This design was run with a modified .lib file in place of the original IHP SG13G2 PDK's. Gate delays, capacitances and power were changed (see the excerpt below), so these are not the results of the original IHP SG13G2. The PDK's .lef, .gds and wire RC files are unchanged.

### src/rtl/csr_gpio_if.sv
// csr_gpio_if: CSR access bundle between the control unit's csrrw decode
// and the GPIO peripheral. The master drives the write strobe, the address
// and the write data; the slave returns the old CSR value.
interface csr_gpio_if #(
    parameter int WIDTH = 32
);
    logic             gpio_we;
    logic [11:0]      csr;
    logic [WIDTH-1:0] wdata;
    logic [WIDTH-1:0] rdata;

    modport master (output gpio_we, csr, wdata, input rdata);
    modport slave  (input gpio_we, csr, wdata, output rdata);
endinterface

### src/rtl/csr_gpio.sv
// csr_gpio: CSR-mapped GPIO. Output port register at 0xF02, debounced input
// at 0xF00, sticky change flag at 0xF01 (write-to-clear).
// Build option: define CSR_GPIO_DEBOUNCE_EN to build the whole-vector
// debouncer; without it the synchronized input feeds 'stable' directly.
module csr_gpio #(
    parameter int WIDTH     = 32,
    parameter int IN_WIDTH  = 18,
    parameter int DB_CYCLES = 50000
) (
    input  logic                clk,
    input  logic                rst_n,
    csr_gpio_if.slave           bus,
    input  logic [IN_WIDTH-1:0] gpio_in,
    output logic [WIDTH-1:0]    gpio_out,
    output logic                in_changed
);
    localparam logic [11:0] A_IN   = 12'hF00;
    localparam logic [11:0] A_STAT = 12'hF01;
    localparam logic [11:0] A_OUT  = 12'hF02;

    logic [IN_WIDTH-1:0] s1, s2;
    logic [IN_WIDTH-1:0] stable, stable_nxt;
    logic                stable_upd;
    logic                out_we, stat_we;

    assign out_we  = bus.gpio_we && (bus.csr == A_OUT);
    assign stat_we = bus.gpio_we && (bus.csr == A_STAT);

    // two-flop synchronizer for the asynchronous pins
    always_ff @(posedge clk) begin
        if (!rst_n) begin
            s1 <= '0;
            s2 <= '0;
        end else begin
            s1 <= gpio_in;
            s2 <= s1;
        end
    end

`ifdef CSR_GPIO_DEBOUNCE_EN
    localparam int CNT_W = (DB_CYCLES < 1) ? 1 : $clog2(DB_CYCLES + 1);
    localparam logic [CNT_W-1:0] CNT_MAX = CNT_W'(DB_CYCLES);

    // COMMIT is a decode of the counter, not a separate register: the
    // candidate is adopted on the edge after the count saturates.
    typedef enum logic {TRACK, COMMIT} db_state_e;

    db_state_e           db_state;
    logic [IN_WIDTH-1:0] cand, cand_nxt;
    logic [CNT_W-1:0]    cnt, cnt_nxt;

    // debouncer state register; reset drops any pending candidate
    always_ff @(posedge clk) begin
        if (!rst_n) begin
            cand <= '0;
            cnt  <= '0;
        end else begin
            cand <= cand_nxt;
            cnt  <= cnt_nxt;
        end
    end

    // whole-vector debounce: any bounce restarts the count, count saturates
    always_comb begin
        cand_nxt   = cand;
        cnt_nxt    = cnt;
        stable_nxt = stable;
        db_state   = TRACK;
        if (s2 != cand) begin
            cand_nxt = s2;
            cnt_nxt  = '0;
        end else if (cnt < CNT_MAX) begin
            cnt_nxt = cnt + 1'b1;
        end
        if ((cnt == CNT_MAX) && (cand != stable)) begin
            db_state   = COMMIT;
            stable_nxt = cand;
        end
    end

    assign stable_upd = (db_state == COMMIT);
`else
    assign stable_nxt = s2;
    assign stable_upd = (s2 != stable);
`endif

    // debounced value and sticky change flag; a set beats a same-edge clear
    always_ff @(posedge clk) begin
        if (!rst_n) begin
            stable     <= '0;
            in_changed <= 1'b0;
        end else begin
            stable <= stable_nxt;
            if (stable_upd)
                in_changed <= 1'b1;
            else if (stat_we)
                in_changed <= 1'b0;
        end
    end

    // output port register
    always_ff @(posedge clk) begin
        if (!rst_n)
            gpio_out <= '0;
        else if (out_we)
            gpio_out <= bus.wdata;
    end

    // read mux from registered state only, so a write cycle returns the old value
    always_comb begin
        bus.rdata = '0;
        case (bus.csr)
            A_IN:    bus.rdata = WIDTH'(stable);
            A_STAT:  bus.rdata = WIDTH'(in_changed);
            A_OUT:   bus.rdata = gpio_out;
            default: bus.rdata = '0;
        endcase
    end
endmodule
### src/flat_wrapper.sv
// flat-port wrapper written by rule: the top's interface ports become plain ports
module csr_gpio_flat 
#(
    parameter int WIDTH     = 32,
    parameter int IN_WIDTH  = 18,
    parameter int DB_CYCLES = 50000
)
  (clk, rst_n, gpio_in, gpio_out, in_changed, bus_gpio_we, bus_csr, bus_wdata, bus_rdata);
  csr_gpio_if #(.WIDTH(WIDTH)) bus_i ();
  input  logic clk;
  input  logic rst_n;
  input  logic [IN_WIDTH-1:0] gpio_in;
  output logic [WIDTH-1:0] gpio_out;
  output logic in_changed;
  input wire logic [$bits(bus_i.gpio_we)-1:0] bus_gpio_we;
  input wire logic [$bits(bus_i.csr)-1:0] bus_csr;
  input wire logic [$bits(bus_i.wdata)-1:0] bus_wdata;
  output wire logic [$bits(bus_i.rdata)-1:0] bus_rdata;
  assign bus_i.gpio_we = bus_gpio_we;
  assign bus_i.csr = bus_csr;
  assign bus_i.wdata = bus_wdata;
  assign bus_rdata = bus_i.rdata;
  csr_gpio #(.WIDTH(WIDTH), .IN_WIDTH(IN_WIDTH), .DB_CYCLES(DB_CYCLES)) u_core (.clk(clk), .rst_n(rst_n), .bus(bus_i), .gpio_in(gpio_in), .gpio_out(gpio_out), .in_changed(in_changed));
endmodule
### config.mk
export PLATFORM = ihp-sg13g2
export DESIGN_NAME = csr_gpio_flat
export DESIGN_NICKNAME = d
export VERILOG_FILES = /design/src/rtl/csr_gpio_if.sv /design/src/rtl/csr_gpio.sv /design/src/flat_wrapper.sv
export SDC_FILE = /design/constraint.sdc
export NUM_CORES = 1
export LEC_CHECK = 0
export ABC_AREA = 1
export BUFFER_PORTS_ARGS = -buffer_cell sg13g2_buf_2
export CAP_MARGIN = 20
export CORE_ASPECT_RATIO = 0.7
export CORE_MARGIN = 18
export CORE_UTILIZATION = 56
export CTS_BUF_LIST = sg13g2_buf_16
export DETAILED_ROUTE_END_ITERATION = 12
export LIB_FILES = /design/modified/sg13g2_stdcell_typ_1p20V_25C.lib
export PLACE_DENSITY = 0.87
export SYNTH_ARGS = -nofsm -noshare
export SYNTH_HDL_FRONTEND = slang
export SYNTH_SLANG_ARGS = --single-unit
export TNS_END_PERCENT = 20
### constraint.sdc
create_clock -name clk -period 1.45 [get_ports clk]
set_input_delay 0.2175 -clock clk [delete_from_list [all_inputs] [get_ports clk]]
set_output_delay 0.2175 -clock clk [all_outputs]
set_load 0.03 [all_outputs]
### ihp-sg13g2_excerpts/config.mk
# Excerpt of ihp-sg13g2/config.mk
# The design's config.mk overrides what is set with ?=.
export DONT_USE_CELLS += \
sg13g2_lgcp_1 \
sg13g2_sighold \
sg13g2_slgcp_1 \
sg13g2_dfrbp_2
export IO_PLACER_V ?= Metal2
export IO_PLACER_H ?= Metal3
export CORE_MARGIN ?= 17.5
export PLACE_DENSITY ?= 0.65
export MIN_ROUTING_LAYER    ?= Metal2
export MAX_ROUTING_LAYER    ?= Metal5
### ihp-sg13g2_excerpts/tech.lef
# Excerpt of ihp-sg13g2/lef/sg13g2_tech.lef
LAYER Metal1
  TYPE ROUTING ;
  DIRECTION HORIZONTAL ;
  PITCH 0.42 ;
  WIDTH 0.16 ;
END Metal1
LAYER Metal2
  TYPE ROUTING ;
  DIRECTION VERTICAL ;
  PITCH 0.48 ;
  WIDTH 0.20 ;
END Metal2
LAYER Metal3
  TYPE ROUTING ;
  DIRECTION HORIZONTAL ;
  PITCH 0.42 ;
  WIDTH 0.20 ;
END Metal3
LAYER Metal4
  TYPE ROUTING ;
  DIRECTION VERTICAL ;
  PITCH 0.48 ;
  WIDTH 0.20 ;
END Metal4
LAYER Metal5
  TYPE ROUTING ;
  DIRECTION HORIZONTAL ;
  PITCH 0.42 ;
  WIDTH 0.20 ;
END Metal5
# Excerpt of ihp-sg13g2/lef/sg13g2_stdcell.lef
SITE CoreSite
  CLASS CORE ;
  SIZE 0.48 BY 3.78 ;
END CoreSite
### ihp-sg13g2_excerpts/setRC.tcl
# Excerpt of ihp-sg13g2/setRC.tcl
# Resistance in kohm and capacitance in pF, per um of wire. Final timing uses extracted values instead.
set_layer_rc -layer Metal2 -resistance 2.53519E-03 -capacitance 1.69121E-04
set_layer_rc -layer Metal3 -resistance 1.54329E-03 -capacitance 1.82832E-04
set_layer_rc -layer Metal4 -resistance 6.31424E-04 -capacitance 1.66454E-04
set_layer_rc -layer Metal5 -resistance 6.84051E-04 -capacitance 8.57431E-05
set_wire_rc -signal -resistance 2.07259E-03 -capacitance 1.73072E-04
set_wire_rc -clock -resistance 2.48603E-03 -capacitance 1.44812E-04
### ihp-sg13g2_excerpts/modified/cells.lib
/* modified .lib: these are not the original PDK's values */
/* Excerpt of the modified library that the flow read. It holds, for a selection of cell families,
   the type with the most total area after synthesis of run 1. It also covers part of the worst
   setup path after layout of run 1. Some of that path's arcs have their delay table, with only the
   index points near the path's slews and loads. Further tables are examples, with their first few
   index points only. Everything else is left out. */
/* /design/modified/sg13g2_stdcell_typ_1p20V_25C.lib (modified) */
library (sg13g2_stdcell_typ_1p20V_25C) {
  delay_model : table_lookup;
  capacitive_load_unit (1,pf);
  leakage_power_unit : "1pW";
  time_unit : "1ns";
  voltage_unit : "1V";
  nom_voltage : 1.2;
  power_lut_template (POWER_7x7ds1) {
    variable_1 : input_transition_time;
    variable_2 : total_output_net_capacitance;
  }
  lu_table_template (TIMING_DELAY_7x7ds1) {
    variable_1 : input_net_transition;
    variable_2 : total_output_net_capacitance;
  }
  power_lut_template (passive_POWER_7x1ds1) {
    variable_1 : input_transition_time;
  }
  cell (sg13g2_a22oi_1) {
    area : 10.8486;
    cell_leakage_power : 129.144;
    pin (Y) {
      direction : "output";
      function : "!((A1*A2)+(B1*B2))";
      timing () {
        related_pin : "A1";
        timing_sense : negative_unate;
        timing_type : combinational;
        cell_rise (TIMING_DELAY_7x7ds1) {
          index_1 ("0.0186, 0.0966");
          index_2 ("0.001, 0.0234, 0.039");
          values ( \
            "0.0562383, 0.192972, 0.286771", \
            "0.0853091, 0.22761, 0.321797" \
          );
        }
      }
    }
    pin (A1) {
      direction : "input";
      capacitance : 0.00282429;
    }
    pin (A2) {
      direction : "input";
      capacitance : 0.00281708;
    }
    pin (B1) {
      direction : "input";
      capacitance : 0.00276446;
    }
    pin (B2) {
      direction : "input";
      capacitance : 0.002744;
    }
  }
  cell (sg13g2_buf_1) {
    area : 7.2576;
    cell_leakage_power : 118.039;
    pin (X) {
      direction : "output";
      function : "A";
    }
    pin (A) {
      direction : "input";
      capacitance : 0.00162964;
    }
  }
  cell (sg13g2_buf_2) {
    area : 9.072;
    pin (X) {
      direction : "output";
      function : "A";
      timing () {
        related_pin : "A";
        timing_sense : positive_unate;
        timing_type : combinational;
        cell_rise (TIMING_DELAY_7x7ds1) {
          index_1 ("0.0186, 0.0966, 0.174");
          index_2 ("0.001, 0.0468, 0.078");
          values ( \
            "0.044294, 0.0996996, 0.134274", \
            "0.0738716, 0.130131, 0.164668", \
            "0.0930091, 0.150439, 0.185028" \
          );
        }
      }
    }
    pin (A) {
      direction : "input";
      capacitance : 0.00188587;
    }
  }
  cell (sg13g2_dfrbpq_1) {
    area : 48.9888;
    cell_leakage_power : 423.728;
    pin (Q) {
      direction : "output";
      function : "IQ";
      timing () {
        related_pin : "CLK";
        timing_sense : non_unate;
        timing_type : rising_edge;
        cell_rise (TIMING_DELAY_7x7ds1) {
          index_1 ("0.0186, 0.0966, 0.174");
          index_2 ("0.001, 0.0234");
          values ( \
            "0.114108, 0.161736", \
            "0.141535, 0.189582", \
            "0.160273, 0.208232" \
          );
        }
      }
    }
    pin (CLK) {
      direction : "input";
      capacitance : 0.00252041;
      internal_power () {
        rise_power (passive_POWER_7x1ds1) {
          index_1 ("0.0186, 0.0966, 0.174");
          values ( \
            "0.0156865, 0.0151379, 0.0151754" \
          );
        }
      }
    }
    pin (D) {
      direction : "input";
      capacitance : 0.00129185;
    }
    pin (RESET_B) {
      direction : "input";
      capacitance : 0.00462886;
    }
    ff (IQ,IQN) {
      clear : "RESET_B'";
      clocked_on : "CLK";
      next_state : "D";
    }
  }
  cell (sg13g2_inv_1) {
    area : 5.4432;
    cell_leakage_power : 70.5636;
    pin (Y) {
      direction : "output";
      function : "!(A)";
      internal_power () {
        related_pin : "A";
        rise_power (POWER_7x7ds1) {
          index_1 ("0.0186, 0.0966, 0.174");
          index_2 ("0.001, 0.0234, 0.039");
          values ( \
            "0.00244458, 0.00314357, 0.00313396", \
            "0.00244385, 0.00275447, 0.00287789", \
            "0.00273925, 0.00266479, 0.00273935" \
          );
        }
      }
    }
    pin (A) {
      direction : "input";
      capacitance : 0.0026954;
    }
  }
  cell (sg13g2_inv_2) {
    area : 7.2576;
    pin (Y) {
      direction : "output";
      function : "!(A)";
      timing () {
        related_pin : "A";
        timing_sense : negative_unate;
        timing_type : combinational;
        cell_fall (TIMING_DELAY_7x7ds1) {
          index_1 ("0.0966, 0.174");
          index_2 ("0.001, 0.0468");
          values ( \
            "0.0263479, 0.0902817", \
            "0.0330809, 0.116416" \
          );
        }
      }
    }
    pin (A) {
      direction : "input";
      capacitance : 0.00533439;
    }
  }
  cell (sg13g2_nand2_1) {
    area : 7.2576;
    cell_leakage_power : 62.5591;
    pin (Y) {
      direction : "output";
      function : "!(A*B)";
    }
    pin (A) {
      direction : "input";
      capacitance : 0.00297251;
    }
    pin (B) {
      direction : "input";
      capacitance : 0.00306746;
    }
  }
  cell (sg13g2_nand2_2) {
    area : 10.8864;
    pin (Y) {
      direction : "output";
      function : "!(A*B)";
      timing () {
        related_pin : "A";
        timing_sense : negative_unate;
        timing_type : combinational;
        cell_fall (TIMING_DELAY_7x7ds1) {
          index_1 ("0.0186, 0.0966");
          index_2 ("0.001, 0.0468");
          values ( \
            "0.032478, 0.15033", \
            "0.0569371, 0.198765" \
          );
        }
      }
    }
    pin (A) {
      direction : "input";
      capacitance : 0.00575937;
    }
    pin (B) {
      direction : "input";
      capacitance : 0.00588452;
    }
  }
  cell (sg13g2_nor2_1) {
    area : 7.2576;
    cell_leakage_power : 60.5342;
    pin (Y) {
      direction : "output";
      function : "!(A+B)";
      internal_power () {
        related_pin : "B";
        rise_power (POWER_7x7ds1) {
          index_1 ("0.0186, 0.0966");
          index_2 ("0.001, 0.0234");
          values ( \
            "0.00367142, 0.00435812", \
            "0.00353431, 0.00394181" \
          );
        }
      }
    }
    pin (A) {
      direction : "input";
      capacitance : 0.00249336;
    }
    pin (B) {
      direction : "input";
      capacitance : 0.00239363;
    }
  }
  cell (sg13g2_nor2_2) {
    area : 10.8864;
    pin (Y) {
      direction : "output";
      function : "!(A+B)";
      timing () {
        related_pin : "A";
        timing_sense : negative_unate;
        timing_type : combinational;
        cell_rise (TIMING_DELAY_7x7ds1) {
          index_1 ("0.0186, 0.0966, 0.174");
          index_2 ("0.001, 0.0234, 0.039");
          values ( \
            "0.0271823, 0.0732801, 0.104576", \
            "0.0432824, 0.0944596, 0.126305", \
            "0.0514674, 0.110904, 0.144607" \
          );
        }
      }
    }
    pin (A) {
      direction : "input";
      capacitance : 0.00475872;
    }
    pin (B) {
      direction : "input";
      capacitance : 0.00459554;
    }
  }
  cell (sg13g2_tiehi) {
    area : 7.2576;
    cell_leakage_power : 38.9043;
    pin (L_HI) {
      direction : "output";
      function : "1";
    }
  }
  cell (sg13g2_xor2_1) {
    area : 14.5152;
    cell_leakage_power : 144.157;
    pin (X) {
      direction : "output";
      function : "(A^B)";
      timing () {
        related_pin : "A";
        timing_sense : non_unate;
        timing_type : combinational;
        cell_rise (TIMING_DELAY_7x7ds1) {
          index_1 ("0.0186, 0.0966");
          index_2 ("0.001, 0.0234, 0.039");
          values ( \
            "0.0698842, 0.226894, 0.334429", \
            "0.103934, 0.266283, 0.374168" \
          );
        }
      }
    }
    pin (A) {
      direction : "input";
      capacitance : 0.00448131;
    }
    pin (B) {
      direction : "input";
      capacitance : 0.00400578;
    }
  }
}
The following results are with the modified .lib, not the original.
---- Yosys cells after proc, flatten, opt, wreduce, memory -nomap -nowiden ----
Index checks and enable logic that the tools add are counted.
operators by class
  multiplexer cells ....................... 3
  eq/ne operators ......................... 4
  reduce and logical (&&, ||, !) cells .... 3
operator list
  operator                                      count
  case mux 32 bit (3 select lines)              1
  equality test 12 bit (second input constant)  3
  != test 18 bit                                1
  logical AND 1 bit                             2
  two-way mux 1 bit                             2
  nonzero test 2 bit                            1
word-level totals
  word-level logic and storage cells ...... 15
  bits of input ports ..................... 65
  output and inout bits ................... 65
  flip-flop bits (word level) ............. 87

---- Longest topological paths before layout ----
Gate-level depths: netlist of run 1.
  depth in word-level cells ............... 4
  depth in mapped cells ................... 10
  depth with buffers taken out ............ 10

---- Worst setup path before layout of run 1 ----
Ideal clock, no wire load.
  kind .................................... input to output
  start ................................... input bus_csr[4]
  end ..................................... output bus_rdata[18]
  arrival time ............................ 0.789 ns
  path buffers ............................ 2
  setup slack ............................. 0.443 ns
  required time ........................... 1.233 ns
  cell stages on the path ................. 8
  cell sequence ........................... nor2_2 -> nor2b_2 -> nand2_2 -> nor2_2 -> inv_2 -> buf_4 -> buf_2 -> nor2b_1
on the way
  longest elaborated chain between the ends .. 2
  elaborated cells on any way between the ends .. 4
  those cells by class .................... eq/ne (3); mux (1)
RTL lines
  element                               RTL line            RTL
  start, declared                       flat_wrapper.sv:16  input wire logic [$bits(bus_i.csr)-1:0] bus_csr;
  equality test 12 bit                  csr_gpio.sv:112     case (bus.csr)
  case mux 32 bit (3 select lines) (*)  csr_gpio.sv:112
  end, declared                         flat_wrapper.sv:18  output wire logic [$bits(bus_i.rdata)-1:0] bus_rdata;
Mark *: on every way between the ends. The rest lies on a longest branch, timed or not.

---- Final worst setup path of run 1 ----
  start ................................... input bus_csr[4]
  end ..................................... output bus_rdata[29]
Same word-level chain as after synthesis.

---- Use of the excerpt's cells after synthesis of run 1 ----
cells by type
  cell type        count  total area (sq um)
  dfrbpq_1         87     4,262.0
  nor2_1           92     667.7
  inv_1            56     304.8
  a22oi_1          17     184.4
  buf_1            13     94.3
  nand2_1          6      43.5
  nor2_2           4      43.5
  buf_2            3      27.2
  xor2_1           1      14.5
  nand2_2          1      10.9
  inv_2            1      7.3
  tiehi            1      7.3
  other types (7)  150    1,651.1
  total            432    7,318.6

---- Cell delays on the worst setup path of the routed design of run 1 ----
With extracted wires. A load is pins plus wire; the timer also models wire resistance, so a delay can differ from the table's value at that load.
launch
  kind .................................... input to output
  arrival at the input port ............... 0.2175 ns
arc by arc
  cell type  pins      edges         wire delay to the input (ns)  input transition (ns)  load (pF)  cell delay (ns)
  buf_2      A -> X    fall -> fall  0.0000                        0.0001                 0.0068     0.0475
  nor2_2     A -> Y    fall -> rise  0.0001                        0.0182                 0.0040     0.0332
  nor2b_2    B_N -> Y  rise -> rise  0.0000                        0.0231                 0.0122     0.0786
  nand2_2    A -> Y    rise -> fall  0.0002                        0.0458                 0.0156     0.0811
  nor2_2     B -> Y    fall -> rise  0.0002                        0.0703                 0.0320     0.1013
  inv_2      A -> Y    rise -> fall  0.0007                        0.1020                 0.0291     0.0665
  buf_1      A -> X    fall -> fall  0.0003                        0.0519                 0.0302     0.1085
  buf_1      A -> X    fall -> fall  0.0004                        0.0784                 0.0262     0.1107
  nor2b_1    A -> Y    fall -> rise  0.0003                        0.0690                 0.0042     0.0482
  buf_2      A -> X    rise -> rise  0.0000                        0.0418                 0.0330     0.0916
at the end point
  arrival time ............................ 0.9874 ns
  required time ........................... 1.2325 ns
  setup slack ............................. 0.2451 ns

The following results are with the modified .lib, not the original.
==> results of run 1 <==
==> stage by stage <==
| stage | hold slack, ps | cells |
|---|---|---|
| after floorplan | 173 | 518 |
| after global placement | 175 | 657 |
| after detailed placement | 175 | 657 |
| after CTS | 174 | 683 |
| after global routing | 165 | 683 |
| final | 179 | 683 |
==> metal layers <==
metal / GRT usage (%) / up-vias / part of all wire, %
Metal4: 0 / 0 / 4.6
Metal1: - / 1841 / -
Metal2: 23.6 / 1490 / 53
Metal5: 0 / - / 0
Metal3: 13.7 / 103 / 43
==> worst max-delay path, delay by kind of cell <==
family | cells | cell delay, ps
buf+inv | 5 | 430
simple gates | 5 | 340
==> kinds of logic after synthesis <==
family | count (synthesis) | share of synthesized area [%]
AOI/OAI and AO/OA | 17 | 2.52
and+or+nand+nor | 247 | 31.5
other | 1 | 0.0992
DFF | 87 | 58.2
buffers and inverters | 79 | 7.49
xor gates and xnor gates | 1 | 0.198
==> cells in the mapped netlist, drive strengths merged <==
master / count
a22oi: 17
nor2: 96
tiehi: 1
dfrbpq: 87
nor2b: 66
inv: 57
xor2: 1
nor4: 1
nand2: 7
buf: 22
nor3: 77
==> final timing paths <==
path	slack, ps	depth (start not counted)	end
hold reg to reg	180	1	u_core.s2[7]
hold / removal	180	1	u_core.s2[7]
setup / recovery	250	10	bus_rdata[29]
setup reg to reg	790	9	u_core.in_changed
==> layout make-up <==
cell class,count,share of cell area (%)
Multi-Input combinational cell,265,25.2
Clock inverter,9,0.493
Clock buffer,17,7.76
Inverter,57,3.14
Tie cell,87,6.36
Timing Repair Buffer,161,14.1
Sequential cell,87,42.9
==> state kept, by name, indices dropped and copies added (netlist names) <==
name and flops:
u_core.in_changed 1, u_core.s2 18, u_core.gpio_out 32, u_core.s1 18
u_core.stable 18
==> power by group through the flow <==
stage / clock network [mW] / registers [mW] / logic [mW]
3_3_place_gp: 0 / 4.75 / 0.236
4_1_cts: 2.91 / 4.73 / 0.244
6_report: 2.87 / 4.73 / 0.249
3_5_place_dp: 0 / 4.76 / 0.242
5_1_grt: 3.01 / 4.73 / 0.276
2_1_floorplan: 0 / 4.75 / 0.144
==> layout by cell type (no fill, tap or decap), types with 4 or more instances in the layout <==
cell type	instances
dfrbpq_1	87
nor2_2	4
tiehi	87
nor2_1	92
a22oi_1	17
nand2_1	6
nor3_2	31
nor2b_1	65
buf_2	130
buf_1	31
nor3_1	46
buf_16	17
inv_1	65
==> impl_metrics.env, run 1 <==
export IMPL_slowest_delay_ps=110
export IMPL_drv_fanout=1
export IMPL_area_delta_synth_final_pct=35.7
export IMPL_num_vias=3434
export IMPL_drc=0
export IMPL_min_path_type="reg2reg"
export IMPL_cp_data_arrival_time_ps=990
export IMPL_ys_ff_latch=87
export IMPL_pwr_share_comb_pct=3.2
export IMPL_drt_iter0_markers=204
export IMPL_multiInputGateArea_um2=2500
export IMPL_cts_buffers=17
export IMPL_wire_per_inst_um=22.1
export IMPL_core_um2=12900
export IMPL_clock_sinks=87
export IMPL_final_min_clock_period_ps=1200
export IMPL_tap_cells=0
export IMPL_first_global_vias=3561
export IMPL_antenna_left=0
export IMPL_hold_viol=0
export IMPL_std_cell_rows=25
export IMPL_metal3WireLength_mm=6.45
export IMPL_p_leak_nw=202
export IMPL_fin_ws_ps=245
export IMPL_drive_gt1_share_pct=27.1
export IMPL_clockBufferDepth=2
export IMPL_hpwl_mm=11.7
export IMPL_r2r_start="u_core.stable[8]"
export IMPL_num_antenna_cells=0
export IMPL_ys_top_cells_by_area="dfrbpq_1 58%, nor2_1 9.1%, nor2b_1 8.1%"
export IMPL_wl_metal4_um=698
export IMPL_power_net_switching_mw=0.760
export IMPL_dieArea_um2=22700
export IMPL_die_h_um=132
export IMPL_p_seq_share_pct=60.2
export IMPL_drv_slew=0
export IMPL_maxCapViolations=0
export IMPL_vias_per_cell=5.03
export IMPL_powerDensity_nw_per_um2=791
export IMPL_endpoint_kind="output pin"
export IMPL_grt_max_degree=17
export IMPL_cts_tree="done"
export IMPL_cp_cell_sequence="buf_2, nor2_2, nor2b_2, nand2_2, nor2_2, inv_2, buf_1, buf_1, nor2b_1, buf_2"
export IMPL_clk_pin_slew_ps=20
export IMPL_grt_usage_pct=9.06
export IMPL_clk_latency_ps=140
export IMPL_start_kind="input pin"
export IMPL_cp_startpoint="bus_csr[4]"
export IMPL_synthCells=432
export IMPL_path_max_fanout=8
export IMPL_finalPower_mw=7.85
export IMPL_syn_cell_area_um2=7320
export IMPL_finalSetupViolations=0
export IMPL_design_area_um2=9930
export IMPL_critical_path_class="in2out"
export IMPL_drt_pass1_iterations=4
export IMPL_grt_ovfl_total=0
export IMPL_crit_path_top_delay_cell="buf_1"
export IMPL_violations="fanout limit"
export IMPL_p_int_mw=7.09
export IMPL_post_place_ws_ps=269
export IMPL_slew_headroom_pct=93.5
export IMPL_synth_cell_type_count=19
export IMPL_totalWireLength_mm=15.1
export IMPL_place_area_um2=9110
export IMPL_synth_top_area_cell="dfrbpq_1"
export IMPL_synth_warnings=1
export IMPL_ir_drop_mv=7.99
export IMPL_ios=130
export IMPL_io_buffers=129
export IMPL_syn_area_per_cell_um2=16.9
export IMPL_synth_top_cell_area_share_pct=58.2
export IMPL_grt_pass1_wl_mm=23.3
export IMPL_pwr_share_clk_pct=36.6
export IMPL_nNetsFinal=741
export IMPL_switching_share_pct=9.67
export IMPL_fmax_mhz=830
export IMPL_fin_tns_setup_ps=0
export IMPL_rsz0062_at_grt="no"
export IMPL_cts_root_buf="buf_16"
export IMPL_fin_crit_sh_pct=83.1
export IMPL_fillers=538
export IMPL_cts_setup_buffers=0
export IMPL_gp_congestion=0.474
export IMPL_min_from="u_core.s1[7]"
export IMPL_post_route_util_pct=77.1
export IMPL_drt_metal2_wl_mm=7.96
export IMPL_antenna_found_initial=0
export IMPL_die_x_um=173
export IMPL_worst_slew_pin_slew_ps=163
export IMPL_run_status="finished with violations"
export IMPL_worst_clock_skew_ps=5.66
export IMPL_cts_resized=0
export IMPL_initial_core_util_pct=56.8
export IMPL_htreeDepth=4
export IMPL_cp_required_ps=1230
export IMPL_regArea_um2=4260
export IMPL_synth_seq_area_share_pct=58.2
export IMPL_cts_hold_fix_buffers=0
(Power assumes the default switching activity.)
==> run 2: changes to the inputs <==
CORE_UTILIZATION = 47   (was 56)
PLACE_DENSITY = 0.77   (was 0.87)
clock period = 1 ns   (was 1.45 ns; I/O delays follow)
The following results are with the modified .lib, not the original.
==> impl_metrics.env, run 2 (synthesis results as in run 1) <==
export IMPL_drv_slew=0
export IMPL_multiInputGateArea_um2=2500
export IMPL_initial_core_util_pct=48.2
export IMPL_fin_crit_sh_pct=95.0
export IMPL_run_status="finished with violations"
export IMPL_fillers=755
export IMPL_wire_per_inst_um=21.9
export IMPL_worst_slew_pin_slew_ps=136
export IMPL_start_kind="input pin"
export IMPL_regArea_um2=4260
export IMPL_metal3WireLength_mm=6.44
export IMPL_critPathBufInv=4
export IMPL_slowest_delay_ps=110
export IMPL_drc=0
export IMPL_grt_max_degree=17
export IMPL_gp_congestion=0.475
export IMPL_worst_clock_skew_ps=2.30
export IMPL_drt_metal2_wl_mm=8.50
export IMPL_powerDensity_nw_per_um2=1140
export IMPL_rsz0062_at_grt="yes"
export IMPL_hpwl_mm=12.2
export IMPL_final_cell_mix="135 x buf_2, 92 x nor2_1, 87 x dfrbpq_1, 87 x tiehi"
export IMPL_clk_pin_slew_ps=20
export IMPL_violations="fanout limit"
export IMPL_hold_viol=0
export IMPL_drv_fanout=1
export IMPL_cts_root_buf="buf_16"
export IMPL_clockBufferDepth=2
export IMPL_path_delay_family="buffers and inverters"
export IMPL_min_from="gpio_in[0]"
export IMPL_num_antenna_cells=0
export IMPL_place_area_um2=9200
export IMPL_grt_usage_pct=8.12
export IMPL_antenna_found_initial=0
export IMPL_r2r_slack_ps=300
export IMPL_cp_required_ps=850
export IMPL_cts_tree="done"
export IMPL_cts_buffers=17
export IMPL_io_buffers=129
export IMPL_placed_cells=668
export IMPL_totalWireLength_mm=15.3
export IMPL_fin_cells=697
export IMPL_nNetsFinal=755
export IMPL_std_cell_rows=27
export IMPL_cp_cell_sequence="buf_2, nor2_2, nor2b_2, nand2_2, nor2_2, buf_4, a22oi_1, inv_1, buf_2"
export IMPL_final_min_clock_period_ps=950
export IMPL_slew_headroom_pct=94.6
export IMPL_die_x_um=185
export IMPL_p_leak_nw=289
export IMPL_first_global_vias=3516
export IMPL_die_h_um=140
export IMPL_antenna_left=0
export IMPL_ir_drop_mv=12.8
export IMPL_maxCapViolations=0
export IMPL_min_to="u_core.s1[0]"
export IMPL_path_max_fanout=8
export IMPL_grt_ovfl_total=0
export IMPL_drt_iter0_markers=175
export IMPL_htreeDepth=4
export IMPL_fmax_mhz=1050
export IMPL_post_place_ws_ps=18.5
export IMPL_drive_gt1_share_pct=27.5
export IMPL_critical_path_class="in2out"
export IMPL_area_delta_synth_final_pct=37.4
export IMPL_min_path_cells=2
export IMPL_post_route_util_pct=66.2
export IMPL_clk_latency_ps=140
export IMPL_reg2reg_depth=8
export IMPL_drt_pass1_iterations=4
export IMPL_dieArea_um2=26000
export IMPL_tap_cells=0
export IMPL_fin_ws_ps=49.9
export IMPL_cp_data_arrival_time_ps=800
export IMPL_regMostFlops="u_core.gpio_out"
export IMPL_num_vias=3389
export IMPL_min_path_type="in2reg"
export IMPL_layout_commonest_cell="buf_2"
export IMPL_crit_path_top_delay_cell="buf_4"
export IMPL_finalSetupViolations=0
export IMPL_design_area_um2=10100
export IMPL_largest_register_ffs=32
export IMPL_vias_per_cell=4.86
export IMPL_ios=130
export IMPL_core_um2=15200
export IMPL_clock_sinks=87
export IMPL_endpoint_kind="output pin"
export IMPL_grt_pass1_wl_mm=23.8
export IMPL_r2r_end="u_core.in_changed"
export IMPL_wl_metal4_um=295
export IMPL_r2r_start="u_core.stable[3]"
[run 2: cell types whose count changed in the layout (fill, tap and decap cells not counted)]
cell   before  now
buf_1      31   38
buf_4       0    2
buf_2     130  135
[run 2: through the flow]
stage	hold slack, ps	power (mW)	TNS [ps]
finish	118	11.4	0
global route	92.3	11.6	-47.1
CTS	97.7	11.5	0
detailed placement	176	7.26	0
global placement	175	7.25	0
floorplan	173	7.10	0
[run 2: layer usage]
layer / global-route usage (%) / part of all wire [%] / vias up
Metal1: - / - / 1865
Metal2: 20.8 / 56 / 1470
Metal3: 12.4 / 42 / 50
Metal4: 0.260 / 1.9 / 4
Metal5: 0 / 0.27 / -
[run 2: final cells by class]
class,count,share of cell area (%)
tie cells,87,6.28
clock inverters,9,0.487
flip-flops and latches,87,42.4
inverters,57,3.10
clock buffers,17,7.67
multi-input cells,265,24.9
repair buffers,175,15.2
[run 2: power by group]
| group | switching [mW] | internal [mW] | total [mW] |
|---|---|---|---|
| clock network | 0.942 | 3.24 | 4.18 |
| logic | 0.156 | 0.215 | 0.371 |
| registers | 0.0228 | 6.84 | 6.86 |
| total | 1.12 | 10.3 | 11.4 |
[run 2: what timing repair did]
item / in CTS / in global routing
setup endpoints to repair: 0 / 23
hold buffers: 0 / 0
setup buffers: 0 / 3
resized for setup: 0 / 4
[run 2: worst max-delay path by stage]
stage                     slack (ps)                 end  cells after the start  startpoint
after detailed placement          20       bus_rdata[16]                      9  bus_csr[4]
after global placement            60  u_core.gpio_out[7]                     10  bus_csr[4]
after global routing             -10       bus_rdata[16]                      9  bus_csr[8]
final                             50       bus_rdata[16]                      9  bus_csr[4]
after floorplan                  130       bus_rdata[18]                      8  bus_csr[4]
after CTS                         20       bus_rdata[16]                      9  bus_csr[4]
==> run 3: changes to the inputs <==
PLACE_DENSITY = 0.84   (was 0.77)
The following results are with the modified .lib, not the original.
==> impl_metrics.env, run 3 (synthesis results as in run 1) <==
export IMPL_cts_hold_fix_buffers=0
export IMPL_slowest_delay_ps=100
export IMPL_clockBufferDepth=2
export IMPL_totalWireLength_mm=15.2
export IMPL_cts_root_buf="buf_16"
export IMPL_dieArea_um2=26000
export IMPL_die_h_um=140
export IMPL_min_path_type="in2reg"
export IMPL_ir_drop_mv=24.5
export IMPL_largest_register_ffs=32
export IMPL_wire_per_inst_um=21.8
export IMPL_fin_crit_sh_pct=94.2
export IMPL_p_leak_nw=291
export IMPL_metal3WireLength_mm=6.60
export IMPL_die_x_um=185
export IMPL_wl_metal4_um=526
export IMPL_ios=130
export IMPL_start_kind="input pin"
export IMPL_clock_sinks=87
export IMPL_cp_data_arrival_time_ps=790
export IMPL_fillers=734
export IMPL_initial_core_util_pct=48.2
export IMPL_drv_fanout=1
export IMPL_place_area_um2=9170
export IMPL_clk_pin_slew_ps=20
export IMPL_design_area_um2=10100
export IMPL_first_global_vias=3547
export IMPL_grt_usage_pct=7.99
export IMPL_rsz0062_at_grt="no"
export IMPL_crit_path_top_delay_cell="buf_4"
export IMPL_drt_metal2_wl_mm=8.09
export IMPL_htreeDepth=4
export IMPL_worst_slew_pin_slew_ps=172
export IMPL_finalSetupViolations=0
export IMPL_violations="fanout limit"
export IMPL_clk_latency_ps=150
export IMPL_drt_iter0_markers=192
export IMPL_num_vias=3434
export IMPL_nNetsFinal=755
export IMPL_grt_pass1_wl_mm=23.4
export IMPL_antenna_left=0
export IMPL_layout_commonest_cell="buf_2"
export IMPL_highest_layer="Metal4"
export IMPL_regMostFlops="u_core.gpio_out"
export IMPL_drv_slew=0
export IMPL_regArea_um2=4260
export IMPL_fin_tns_setup_ps=0
export IMPL_run_status="finished with violations"
export IMPL_critical_path_class="in2out"
export IMPL_multiInputGateArea_um2=2500
export IMPL_drive_gt1_share_pct=27.4
export IMPL_powerDensity_nw_per_um2=1130
export IMPL_drc=0
export IMPL_endpoint_kind="output pin"
export IMPL_worst_clock_skew_ps=9.26
export IMPL_final_cell_mix="134 x buf_2, 92 x nor2_1, 87 x dfrbpq_1, 87 x tiehi"
export IMPL_cts_buffers=17
export IMPL_num_antenna_cells=0
export IMPL_core_um2=15200
export IMPL_hpwl_mm=12.2
export IMPL_tap_cells=0
export IMPL_area_delta_synth_final_pct=37.4
export IMPL_io_buffers=129
export IMPL_cts_tree="done"
export IMPL_grt_max_degree=17
export IMPL_fmax_mhz=1060
export IMPL_hold_ws_ps=110
export IMPL_std_cell_rows=27
export IMPL_cp_cell_sequence="buf_2, nor2_2, nor2b_2, nand2_2, buf_1, nor2_2, buf_4, a22oi_1, inv_1, buf_2"
export IMPL_grt_ovfl_total=0
export IMPL_drt_pass1_iterations=4
export IMPL_gp_congestion=0.480
export IMPL_vias_per_cell=4.93
export IMPL_slew_headroom_pct=93.1
export IMPL_final_min_clock_period_ps=942
export IMPL_cp_required_ps=850
export IMPL_path_max_fanout=8
export IMPL_hold_viol=0
export IMPL_finalPower_mw=11.4
export IMPL_maxCapViolations=0
export IMPL_antenna_found_initial=0
## run 3: changes by cell type in the layout (fill, tap and decap cells not counted)
| cell | change |
|---|---|
| buf_1 | +1 |
| buf_2 | -1 |
## run 3: final timing paths
check                                       from                end  slack [ps]  depth (start not counted)
worst min register to register      u_core.s1[3]       u_core.s2[3]         170                          1
worst max register to register  u_core.stable[0]  u_core.in_changed         350                         10
worst max-delay path                  bus_csr[4]       bus_rdata[7]          60                         10
worst min-delay path                 gpio_in[17]      u_core.s1[17]         110                          2
## run 3: layout make-up
| class | instances | share of cell area (%) |
|---|---|---|
| timing repair buffer | 175 | 15.2 |
| clock inverter | 9 | 0.487 |
| sequential | 87 | 42.4 |
| multi-input combinational | 265 | 24.9 |
| clock buffer | 17 | 7.67 |
| tie | 87 | 6.28 |
| inverter | 57 | 3.10 |
## run 3: report_power, final
part / internal (mW) / switching (mW)
Combinational: 0.211 / 0.155
Clock: 3.24 / 0.916
Sequential: 6.84 / 0.0226
## run 3: metrics by stage
| step | instances | setup WS (ps) | util [%] |
|---|---|---|---|
| 2_1_floorplan | 518 | 128 | - |
| 3_3_place_gp | 663 | 71.7 | 60.4 |
| 3_5_place_dp | 663 | 22.4 | 60.4 |
| 4_1_cts | 689 | 34.9 | 65.8 |
| 5_1_grt | 697 | 8.01 | 66.2 |
| 6_report | 697 | 58.1 | 66.2 |
## run 3: repair_timing
action                     CTS  global route
setup endpoints to repair    0            15
setup buffers                0             8
resized for setup            0             2
## run 3: layer usage
metal | vias to the layer above | GRT usage [%]
Metal4 | 0 | 0
Metal1 | 1864 | -
Metal5 | - | 0
Metal2 | 1478 | 19.9
Metal3 | 92 | 12.8
## run 3: worst max-delay path: cells and delay by family
kind,cells,cell delay (ps)
buffers and inverters,5,340
AND/OR/NAND/NOR,4,230
AO/OA/AOI/OAI,1,60
